### config.mk
export PLATFORM = asap7
export DESIGN_NAME = flick_conditioner
export DESIGN_NICKNAME = d
export VERILOG_FILES = /design/src/rtl/flick_conditioner.sv
export SDC_FILE = /design/constraint.sdc
export NUM_CORES = 1
export LEC_CHECK = 0
export BUFFER_PORTS_ARGS = -buffer_cell BUFx2_ASAP7_75t_R
export CORE_MARGIN = 2
export CORE_UTILIZATION = 56
export CORNER = TC
export DETAILED_ROUTE_END_ITERATION = 8
export PLACE_DENSITY = 0.84
export RECOVER_POWER = 100
export SYNTH_ARGS = -nofsm -noshare
export SYNTH_HDL_FRONTEND = slang
export SYNTH_SLANG_ARGS = --single-unit
### constraint.sdc
# times in ps, capacitances in fF
create_clock -name clk -period 270 [get_ports clk]
set_input_delay 13.5 -clock clk [delete_from_list [all_inputs] [get_ports clk]]
set_output_delay 13.5 -clock clk [all_outputs]
set_load 1 [all_outputs]
### src/rtl/flick_conditioner.sv
// Push-button conditioner: synchroniser, counter-based debounce FSM, clean level and press pulse.
// Define FLICK_CONDITIONER_AUTO_REPEAT_EN to make flick_pulse auto-repeat while the button is held.
module flick_conditioner #(
  parameter int unsigned SYNC_STAGES     = 2,
  parameter int unsigned DEBOUNCE_CYCLES = 16,
  parameter int unsigned CNT_W           = 8,
  parameter int unsigned HOLD_CYCLES     = 200,
  parameter int unsigned REPEAT_CYCLES   = 50
) (
  input  logic       clk,
  input  logic       reset_n,
  input  logic       btn_raw,
  output logic       flick,
  output logic       flick_pulse,
  output logic       btn_sync,
  output logic [1:0] state_o
);

  typedef enum logic [1:0] {
    StIdle        = 2'b00,
    StPressWait   = 2'b01,
    StPressed     = 2'b10,
    StReleaseWait = 2'b11
  } state_e;

  localparam logic [CNT_W-1:0] CntLast = CNT_W'(DEBOUNCE_CYCLES - 1);
  localparam logic [CNT_W-1:0] CntOne  = CNT_W'(1);

  if (SYNC_STAGES < 2 || SYNC_STAGES > 4) begin : g_bad_sync_stages
    $error("flick_conditioner: SYNC_STAGES must be in 2..4");
  end

  if (DEBOUNCE_CYCLES < 2 ||
      longint'(DEBOUNCE_CYCLES) >= (longint'(1) << CNT_W)) begin : g_bad_debounce
    $error("flick_conditioner: DEBOUNCE_CYCLES must be in 2..(2**CNT_W - 1)");
  end

  logic [SYNC_STAGES-1:0] sync_q;
  state_e                 state_q;
  logic [CNT_W-1:0]       cnt_q;
  logic                   flick_q;
  logic                   flick_pulse_q;

  always_ff @(posedge clk or negedge reset_n) begin
    if (!reset_n) begin
      sync_q <= '0;
    end else begin
      sync_q <= {sync_q[SYNC_STAGES-2:0], btn_raw};
    end
  end

  assign btn_sync = sync_q[SYNC_STAGES-1];

`ifdef FLICK_CONDITIONER_AUTO_REPEAT_EN
  localparam int unsigned RepMax = (HOLD_CYCLES > REPEAT_CYCLES) ? HOLD_CYCLES : REPEAT_CYCLES;
  localparam int unsigned RepW   = $clog2(RepMax + 1);

  if (HOLD_CYCLES < 1 || REPEAT_CYCLES < 1) begin : g_bad_repeat
    $error("flick_conditioner: HOLD_CYCLES and REPEAT_CYCLES must be at least 1");
  end

  logic [RepW-1:0] rep_cnt_q;
  logic            rep_hold_q;  // set once the initial hold delay has elapsed
  logic [RepW-1:0] rep_next;
  logic            rep_fire;

  assign rep_next = rep_cnt_q + RepW'(1);
  assign rep_fire = rep_hold_q ? (rep_next == RepW'(REPEAT_CYCLES))
                               : (rep_next == RepW'(HOLD_CYCLES));
`else
  if (HOLD_CYCLES == 0 && REPEAT_CYCLES == 0) begin : g_repeat_timing_unused
  end
`endif

  always_ff @(posedge clk or negedge reset_n) begin
    if (!reset_n) begin
      state_q       <= StIdle;
      cnt_q         <= '0;
      flick_q       <= 1'b0;
      flick_pulse_q <= 1'b0;
`ifdef FLICK_CONDITIONER_AUTO_REPEAT_EN
      rep_cnt_q     <= '0;
      rep_hold_q    <= 1'b0;
`endif
    end else begin
      flick_pulse_q <= 1'b0;
      unique case (state_q)
        StIdle: begin
          if (btn_sync) begin
            state_q <= StPressWait;
            cnt_q   <= CntOne;
          end
        end
        StPressWait: begin
          if (!btn_sync) begin
            state_q <= StIdle;
            cnt_q   <= '0;
          end else if (cnt_q == CntLast) begin
            state_q       <= StPressed;
            cnt_q         <= '0;
            flick_q       <= 1'b1;
            flick_pulse_q <= 1'b1;
          end else begin
            cnt_q <= cnt_q + CntOne;
          end
        end
        StPressed: begin
          if (!btn_sync) begin
            state_q <= StReleaseWait;
            cnt_q   <= CntOne;
          end
        end
        StReleaseWait: begin
          // A bounce back high returns to PRESSED silently; flick never dropped.
          if (btn_sync) begin
            state_q <= StPressed;
            cnt_q   <= '0;
          end else if (cnt_q == CntLast) begin
            state_q <= StIdle;
            cnt_q   <= '0;
            flick_q <= 1'b0;
          end else begin
            cnt_q <= cnt_q + CntOne;
          end
        end
      endcase
`ifdef FLICK_CONDITIONER_AUTO_REPEAT_EN
      if (state_q == StPressed && btn_sync) begin
        if (rep_fire) begin
          rep_cnt_q     <= '0;
          rep_hold_q    <= 1'b1;
          flick_pulse_q <= 1'b1;
        end else begin
          rep_cnt_q <= rep_next;
        end
      end else if (state_q == StIdle) begin
        rep_cnt_q  <= '0;
        rep_hold_q <= 1'b0;
      end
`endif
    end
  end

  assign flick       = flick_q;
  assign flick_pulse = flick_pulse_q;
  assign state_o     = state_q;

endmodule

==> flow_summary.yaml, run 1 <==
run_status:
  status: "finished, violations left"
  violations: "negative hold slack"
die:
  core_region_area_um2: 17.5
  fp.dieH_um: 8.39
  dieArea_um2: 70.4
  start_util_pct: 61.8
  die_w_um: 8.39
  io_pins: 8
  rows: 15
critical_path:
  cp_max_fo: 6
  crit_path_end: "cnt_q[6]"
  cp.arrival_ps: 278
  required_ps: 299
  path_class: "reg -> reg"
  r2r_cells: 5
  reg2reg_to: "cnt_q[6]"
  startpoint: "cnt_q[0]"
  rr_startpoint: "cnt_q[0]"
  start_kind: "flip-flop"
  r2r_setup_slack_ps: 20
  cp-end-kind: "flip-flop"
routing:
  drc_errors: 0
  drtIter0Drc: 34
  ant_nets: 0
  firstDrtPassIters: 2
  route.vias.total: 837
  wl_um: 200
  via_per_inst: 5.94
  wl_per_cell_um: 1.42
timing:
  timing.final.crit_share_pct: 92.5
  rsz0062_at_grt: "no"
  fmax_ghz: 4.00
  hold_viol_final: 3
  setup_viol: 0
  fin_worst_skew_ps: 2.94
  hold_slack_ps: -0.917
  tightest_slew_ps: 73.3
  fin_crit_ps: 250
  slew_headroom_pct: 77.1
  drv_slew: 0
  setup-tns-final_ps: 0
finish:
  syn_to_final_growth_pct: 27.7
  fillers: 98
  final_nets: 115
  drive_gt1_share_pct: 30.6
  diodes: 0
power_and_ir_drop:
  power_leakage_nw: 9.64
  p_total_uw: 104
  powerDensity_nw_per_um2: 7530
  ir_drop_mv: 2.15
synth:
  ys_types: 24
  syn_inst: 78
  synth_area_per_cell_um2: 0.139
  synth_area_um2: 10.8
  ys_ff_latch: 14
  yosys_warnings: 1
  synth-seq-area-share_pct: 49.1
global_routing:
  grt_pass1_wl_um: 336
  grt_max_degree: 15
  grt_util_all_layers_pct: 3.80
  grt_pass1_vias: 785
  grt.overflow.total: 0
clocking:
  cts_tree: "built"
  clockRootBuffer: "BUFx2"
  clk_latency_ps: 43
  postCtsHoldBufs: 4
  cts-buffers-inserted: 3
  clk_pin_slew_ps: 26
  htree_levels: 1
  cts.path.max_buffers: 2
  cts.sinks: 14
  post_cts_resized: 0
  post-cts-setup-buffer-count: 0
placement:
  gp_congestion: 0.510
  dpl.hpwl_um: 148
  port_buffers: 7
job:
  max_cap_violations: 0
min_path:
  hold_class: "in -> async"
critical path, cell delays in order (launching register included):
cell         delay (ps)
DFFASRHQNx1          64
BUFx2                34
OR5x1                60
NOR2x1               23
AND4x1               32
AO221x1              21
logic make-up after synthesis:
logic type	Yosys count	share of synthesized area, %
AND/OR/NAND/NOR	30	25.9
AO/OA/AOI/OAI	15	15.0
flip-flops	14	49.1
XOR/XNOR	1	1.48
other	1	0.405
buffers and inverters	17	8.10
synth_stat cells:
| master | n | area [µm²] |
|---|---|---|
| AND2x2 | 5 | 0.437 |
| AND3x1 | 2 | 0.175 |
| AND4x1 | 5 | 0.510 |
| AND5x1 | 1 | 0.117 |
| AO21x1 | 6 | 0.525 |
| AO21x2 | 1 | 0.102 |
| AO221x1 | 2 | 0.292 |
| AO32x1 | 1 | 0.117 |
| BUFx2 | 1 | 0.0729 |
| BUFx6f | 1 | 0.146 |
| DFFASRHQNx1 | 14 | 5.31 |
| INVx1 | 15 | 0.656 |
| NAND2x1 | 4 | 0.350 |
| NOR2x1 | 7 | 0.612 |
| OA211x2 | 1 | 0.117 |
| OA21x2 | 2 | 0.204 |
| OA22x2 | 1 | 0.146 |
| OAI21x1 | 1 | 0.117 |
| OR3x1 | 2 | 0.175 |
| OR3x2 | 1 | 0.102 |
| OR4x1 | 2 | 0.204 |
| OR5x1 | 1 | 0.117 |
| TIEHIx1 | 1 | 0.0437 |
| XNOR2x2 | 1 | 0.160 |
sequential cells by signal, indices dropped and copies added (netlist names):
register and count:
state_o 2, flick 1, sync_q 2, cnt_q 8, flick_pulse 1
worst min path at each step:
stage	from	endpoint	slack, ps	cells past startpoint
4_1_cts	reset_n	cnt_q[4]	0.3	3
5_1_grt	reset_n	cnt_q[4]	1	3
3_5_place_dp	btn_raw	sync_q[0]	19	1
2_1_floorplan	reset_n	cnt_q[0]	-8	0
6_report	reset_n	cnt_q[5]	-0.9	3
3_3_place_gp	btn_raw	sync_q[0]	19	1
report_power, final:
part | switching, mW | internal, mW | total [mW] | leakage [nW]
sequential | 0.00166 | 0.0407 | 0.0424 | 2.14
clock | 0.0201 | 0.0237 | 0.0438 | 0.443
combinational | 0.00992 | 0.00776 | 0.0177 | 7.05
per-stage QoR:
step | instances | utilization (%) | cell area [µm²] | worst slack, ps | hold slack, ps
floorplan | 91 | - | 11.4 | 17.4 | -7.66
global placement | 132 | 74.7 | 13.1 | 32.2 | 19.1
detailed placement | 132 | 74.7 | 13.1 | 25.9 | 19.0
CTS | 140 | 78.6 | 13.7 | 25.8 | 0.252
global route | 141 | 78.8 | 13.8 | 13.7 | 1.33
finish | 141 | 78.8 | 13.8 | 20.2 | -0.917
layout by cell type (no fill, tap or decap):
master	Yosys	routed
OA211x2	1	1
OR3x2	1	1
AO32x1	1	1
AO221x1	2	2
BUFx3	0	4
OAI21x1	1	1
AO21x2	1	1
TIEHIx1	1	14
INVx1	15	15
AND5x1	1	1
AO21x1	6	6
NAND2x1	4	4
OR3x1	2	2
DFFASRHQNx1	14	14
OR4x1	2	2
BUFx8	0	1
OA21x2	2	2
BUFx2	1	17
XNOR2x2	1	1
OA22x2	1	1
AND2x2	5	5
OR5x1	1	1
AND4x1	5	5
AND3x1	2	2
NOR2x1	7	7
metal layers:
layer	vias up	wire [µm]	track usage, %
M1	315	-	-
M2	463	72	7.56
M7	-	0	0
M5	0	5	1.44
M6	0	0	0
M4	10	17	1.54
M3	49	105	7.93
final cells by class:
type / count / area (µm²) / share of cell area, %
flip-flops and latches: 14 / 5.31 / 38.5
multi-input cells: 46 / 4.58 / 33.2
repair buffers: 18 / 1.37 / 9.94
well taps: 30 / 0.875 / 6.34
inverters: 15 / 0.656 / 4.76
tie cells: 14 / 0.612 / 4.44
clock buffers: 4 / 0.394 / 2.85
Power figures use the tool's default switching activity.
==> run 2: changes to the inputs <==
--- a/config.mk
+++ b/config.mk
@@ -5,12 +5,13 @@
 export SDC_FILE = /design/constraint.sdc
 export NUM_CORES = 1
 export LEC_CHECK = 0
+export ABC_AREA = 1
 export BUFFER_PORTS_ARGS = -buffer_cell BUFx2_ASAP7_75t_R
 export CORE_MARGIN = 2
-export CORE_UTILIZATION = 56
+export CORE_UTILIZATION = 45
 export CORNER = TC
 export DETAILED_ROUTE_END_ITERATION = 8
-export PLACE_DENSITY = 0.84
+export PLACE_DENSITY = 0.71
 export RECOVER_POWER = 100
 export SYNTH_ARGS = -nofsm -noshare
 export SYNTH_HDL_FRONTEND = slang
==> run 2 against run 1 <==
Net effect: area after synthesis rose by 9.0%; largest cell class is now multi-input combinational cells; via count is 18% lower; the run now ends clean; core utilization fell by 19 points; fmax is 3.8% higher; non-clock buffer count fell by 6; sequential power increased by 5.7%; design area is 5.9% higher; critical path type unchanged; synthesized cell count down 2.6%.
==> flow_summary.yaml, run 2 <==
run_status:
  status: "completed"
die:
  rows: 18
  fp.dieH_um: 9.12
  dieArea_um2: 83.1
  start_util_pct: 48.3
  die_w_um: 9.12
  io_pins: 8
  core_region_area_um2: 24.4
placement:
  dpl-instance-area_um2: 13.9
  gp_congestion: 0.470
  port_buffers: 7
  dp.cells: 132
  place_worst_setup_slack_ps: 40.2
  dpl.hpwl_um: 129
timing:
  timing.final.crit_share_pct: 89.2
  fin_worst_skew_ps: 3.17
  setup-tns-final_ps: 0
  hold_viol_final: 0
  drv_slew: 0
  fmax_ghz: 4.15
  setup_viol: 0
  fin_crit_ps: 241
  tightest_slew_ps: 85.3
  rsz0062_at_grt: "no"
  hold_slack_ps: 0.385
  layout_setup_ws_ps: 29.3
  slew_headroom_pct: 73.3
critical_path:
  r2r_setup_slack_ps: 29
  reg2reg_to: "cnt_q[7]"
  cp-end-kind: "flip-flop"
  start_kind: "flip-flop"
  required_ps: 294
  r2r_cells: 4
  startpoint: "cnt_q[0]"
  cp.arrival_ps: 264
  rr_startpoint: "cnt_q[0]"
  path_class: "reg -> reg"
  cp_max_fo: 7
synth:
  synth_top_area_cell: "DFFASRHQNx1"
  synthFlopType: "DFFASRHQNx1"
  syn_inst: 76
  synth-seq-area-share_pct: 45.0
  ys_ff_latch: 14
  synthTopCellsByArea: "DFFASRHQNx1 (45%), XOR2x2 (6.8%), NAND2x1 (6.7%)"
  synth_area_um2: 11.8
  ys_top_cells_by_count: "DFFASRHQNx1 (14), INVx1 (13), NAND2x1 (9)"
  synth_top_area_share_pct: 45.0
  yosys_warnings: 1
  async_flop_share_pct: 100
  yosysMostFrequentCell: "DFFASRHQNx1"
  ys_types: 20
  synth_area_per_cell_um2: 0.155
routing:
  drtIter0Drc: 23
  wl_m4_um: 10
  route.vias.total: 686
  firstDrtPassIters: 2
  dr_wl_m3_um: 76
  drc_errors: 0
  wl_m2_um: 67
  ant_nets: 0
  wl_um: 161
  wl_per_cell_um: 1.14
  via_per_inst: 4.87
finish:
  drive_gt1_share_pct: 30.5
  largest_reg_flops: 8
  final_nets: 109
  stdcell_count: 141
  diodes: 0
  fillers: 129
  layout_commonest_cell: "BUFx2"
  mostFrequentLayoutCells: "BUFx2 (15), DFFASRHQNx1 (14), TIEHIx1 (14)"
  post-route-util_pct: 59.9
  top_register: "cnt_q"
  syn_to_final_growth_pct: 24.0
  fin_area_um2: 14.6
clocking:
  clk_latency_ps: 42
  cts.path.max_buffers: 2
  clockRootBuffer: "BUFx2"
  cts.sinks: 14
  cts_tree: "built"
  htree_levels: 1
  cts-buffers-inserted: 3
  clk_pin_slew_ps: 26
global_routing:
  grt_util_all_layers_pct: 2.71
  grt.overflow.total: 0
  grt_pass1_wl_um: 280
  grt_pass1_vias: 660
  grt_max_degree: 15
min_path:
  hold_class: "in -> async"
job:
  max_cap_violations: 0
power_and_ir_drop:
  ir_drop_mv: 2.89
  p_total_uw: 104
  powerDensity_nw_per_um2: 7120
  power_leakage_nw: 9.58
[run 2: changes by cell type after synthesis, sizes merged, moves of 2 or more]
cell and delta:
NOR3 +2, BUF -2, NAND2 +6, XOR2 +5, AO21 -6, INV -2, NAND3 +3, OAI21 +4
AND4 -5, AO221 -2, OAI22 +4, OR4 -2, OR3 -3
[run 2: worst max path at each step]
stage | slack [ps] | end | cells after the start
3_3_place_gp | 44 | state_o[1] | 5
6_report | 29 | cnt_q[7] | 4
5_1_grt | 19 | cnt_q[5] | 4
4_1_cts | 41 | cnt_q[5] | 4
2_1_floorplan | 48 | state_o[1] | 5
3_5_place_dp | 40 | state_o[1] | 5
[run 2: power breakdown]
group	total [mW]	internal, mW	switching [mW]
Clock	0.0434	0.0237	0.0196
Combinational	0.0159	0.00667	0.00921
Sequential	0.0448	0.0410	0.00375
[run 2: metal layers]
| layer | up-vias | global-route usage, % | part of all wire [%] |
|---|---|---|---|
| M3 | 21 | 5.13 | 47 |
| M1 | 277 | - | - |
| M4 | 8 | 1.27 | 6.2 |
| M6 | 0 | 0 | 0 |
| M2 | 380 | 5.78 | 42 |
| M7 | - | 0 | 0 |
| M5 | 0 | 1.08 | 3.7 |
[run 2: critical path, cell delays in order (launching register included)]
cell,delay [ps]
DFFASRHQNx1,81
NOR2x1,45
NAND2x2,33
OAI21x1,38
OAI21x1,23
[run 2: cell type report]
class	instances	area, µm²	area share, %
Clock buffer	4	0.394	2.69
Inverter	13	0.569	3.89
Multi-Input combinational cell	48	5.80	39.7
Sequential cell	14	5.31	36.3
Tap cell	36	1.05	7.19
Tie cell	14	0.612	4.19
Timing Repair Buffer	12	0.875	5.99
[run 2: cell families after synthesis]
kind of cell           count (synthesis)  synth area share [%]
AO/OA/AOI/OAI                         12                  12.5
XOR/XNOR                               7                  9.65
buffers and inverters                 13                  4.83
flip-flops                            14                  45.0
other                                  1                 0.371
AND/OR/NAND/NOR                       29                  27.6
[run 2: what timing repair did]
item	CTS	global route
hold buffers	4	1
hold endpoints to repair	15	1
setup buffers	0	0
resized for setup	0	0
==> run 3: changes to the inputs <==
--- a/config.mk
+++ b/config.mk
@@ -8,10 +8,10 @@
 export ABC_AREA = 1
 export BUFFER_PORTS_ARGS = -buffer_cell BUFx2_ASAP7_75t_R
 export CORE_MARGIN = 2
-export CORE_UTILIZATION = 45
+export CORE_UTILIZATION = 57
 export CORNER = TC
 export DETAILED_ROUTE_END_ITERATION = 8
-export PLACE_DENSITY = 0.71
+export PLACE_DENSITY = 0.85
 export RECOVER_POWER = 100
 export SYNTH_ARGS = -nofsm -noshare
 export SYNTH_HDL_FRONTEND = slang
==> run 3 against run 2 <==
Net effect: global-route usage is 0.73 points higher; combinational power about the same; highest routed layer unchanged; largest cell class unchanged; clock skew down 0.14 ps; clock power about the same; critical endpoint is now cnt_q[6].
==> flow_summary.yaml, run 3 (synthesis gave the netlist of run 2 again) <==
global_routing:
  grt_max_degree: 15
  grt_util_all_layers_pct: 3.44
  grt_pass1_wl_um: 308
  grt.overflow.total: 0
  grt_pass1_vias: 705
finish:
  mostFrequentLayoutCells: "BUFx2 (14), DFFASRHQNx1 (14), TIEHIx1 (14)"
  drive_gt1_share_pct: 29.8
  diodes: 0
  fin_area_um2: 14.4
  top_register: "cnt_q"
  syn_to_final_growth_pct: 22.4
  final_nets: 108
  post-route-util_pct: 74.5
  largest_reg_flops: 8
routing:
  ant_nets: 0
  drtIter0Drc: 9
  firstDrtPassIters: 2
  route.vias.total: 679
  wl_per_cell_um: 1.27
  wl_um: 173
  drc_errors: 0
  via_per_inst: 4.99
timing:
  rsz0062_at_grt: "no"
  drv_slew: 0
  timing.final.crit_share_pct: 89.5
  setup-tns-final_ps: 0
  hold_viol_final: 0
  fmax_ghz: 4.14
  fin_crit_ps: 242
  setup_viol: 0
  slew_headroom_pct: 74.1
  tightest_slew_ps: 82.7
  fin_worst_skew_ps: 3.03
critical_path:
  r2r_setup_slack_ps: 28
  start_kind: "flip-flop"
  cp_max_fo: 7
  cp.arrival_ps: 265
  path_class: "reg -> reg"
  cp-end-kind: "flip-flop"
  required_ps: 293
clocking:
  cts.path.max_buffers: 2
  cts_tree: "built"
  clk_pin_slew_ps: 26
  cts.sinks: 14
  post_cts_resized: 0
  clockRootBuffer: "BUFx2"
  cts-buffers-inserted: 3
  htree_levels: 1
  clk_latency_ps: 42
power_and_ir_drop:
  powerDensity_nw_per_um2: 7200
  power_leakage_nw: 9.51
  p_total_uw: 104
  ir_drop_mv: 2.78
job:
  max_cap_violations: 0
placement:
  port_buffers: 7
  gp_congestion: 0.480
  dpl.hpwl_um: 141
  dpl-instance-area_um2: 13.8
die:
  rows: 16
  die_w_um: 8.55
  core_region_area_um2: 19.4
  dieArea_um2: 73.0
  fp.dieH_um: 8.55
  start_util_pct: 60.8
  io_pins: 8
min_path:
  hold_class: "in -> async"
run_status:
  status: "completed"
==> run 3: repair_timing <==
| action | CTS | global route |
|---|---|---|
| hold buffers | 4 | 0 |
| hold endpoints to repair | 15 | 0 |
| setup buffers | 0 | 0 |
| setup endpoints to repair | 0 | 0 |
==> run 3: per-stage QoR <==
stage / std cells / setup slack [ps] / hold slack [ps]
4_1_cts: 136 / 40.6 / 0.865
3_5_place_dp: 128 / 38.9 / 19.0
2_1_floorplan: 89 / 48.1 / -7.66
5_1_grt: 136 / 17.7 / 0.143
6_report: 136 / 28.3 / 1.78
3_3_place_gp: 128 / 43.9 / 19.0
==> run 3: critical path: stages, from the launching register on <==
cell	delay, ps
DFFASRHQNx1	83
NOR2x1	46
NAND2x2	33
OAI21x1	37
OAI21x1	22
==> run 3: path summary, 6_finish.rpt <==
check / start / endpoint / cells after the start
hold reg to reg: sync_q[0] / sync_q[1] / 1
max in group asynchronous: reset_n / cnt_q[2] / 3
setup / recovery: cnt_q[0] / cnt_q[6] / 4
setup reg to reg: cnt_q[0] / cnt_q[6] / 4
min in group clk: btn_raw / sync_q[0] / 3
hold / removal: reset_n / cnt_q[4] / 3
==> run 3: power breakdown <==
group / switching, mW / total, mW / leakage (nW) / internal (mW)
clock network: 0.0194 / 0.0431 / 0.443 / 0.0237
logic: 0.00922 / 0.0157 / 6.92 / 0.00649
registers: 0.00390 / 0.0449 / 2.14 / 0.0410
total: 0.0325 / 0.104 / 9.51 / 0.0713
==> run 3: layout make-up <==
| type | count | area (µm²) |
|---|---|---|
| clock buffers | 4 | 0.394 |
| fillers | 88 | 4.94 |
| inverters | 13 | 0.569 |
| multi-input cells | 48 | 5.80 |
| flip-flops and latches | 14 | 5.31 |
| well taps | 32 | 0.933 |
| tie cells | 14 | 0.612 |
| repair buffers | 11 | 0.802 |
==> run 3: per-layer routing <==
layer | vias up | routed length [µm] | global-route usage (%)
M1 | 275 | - | -
M2 | 365 | 63 | 6.77
M3 | 30 | 87 | 6.96
M4 | 9 | 10 | 1.22
M5 | 0 | 11 | 1.89
M6 | 0 | 0 | 0
M7 | - | 0 | 0
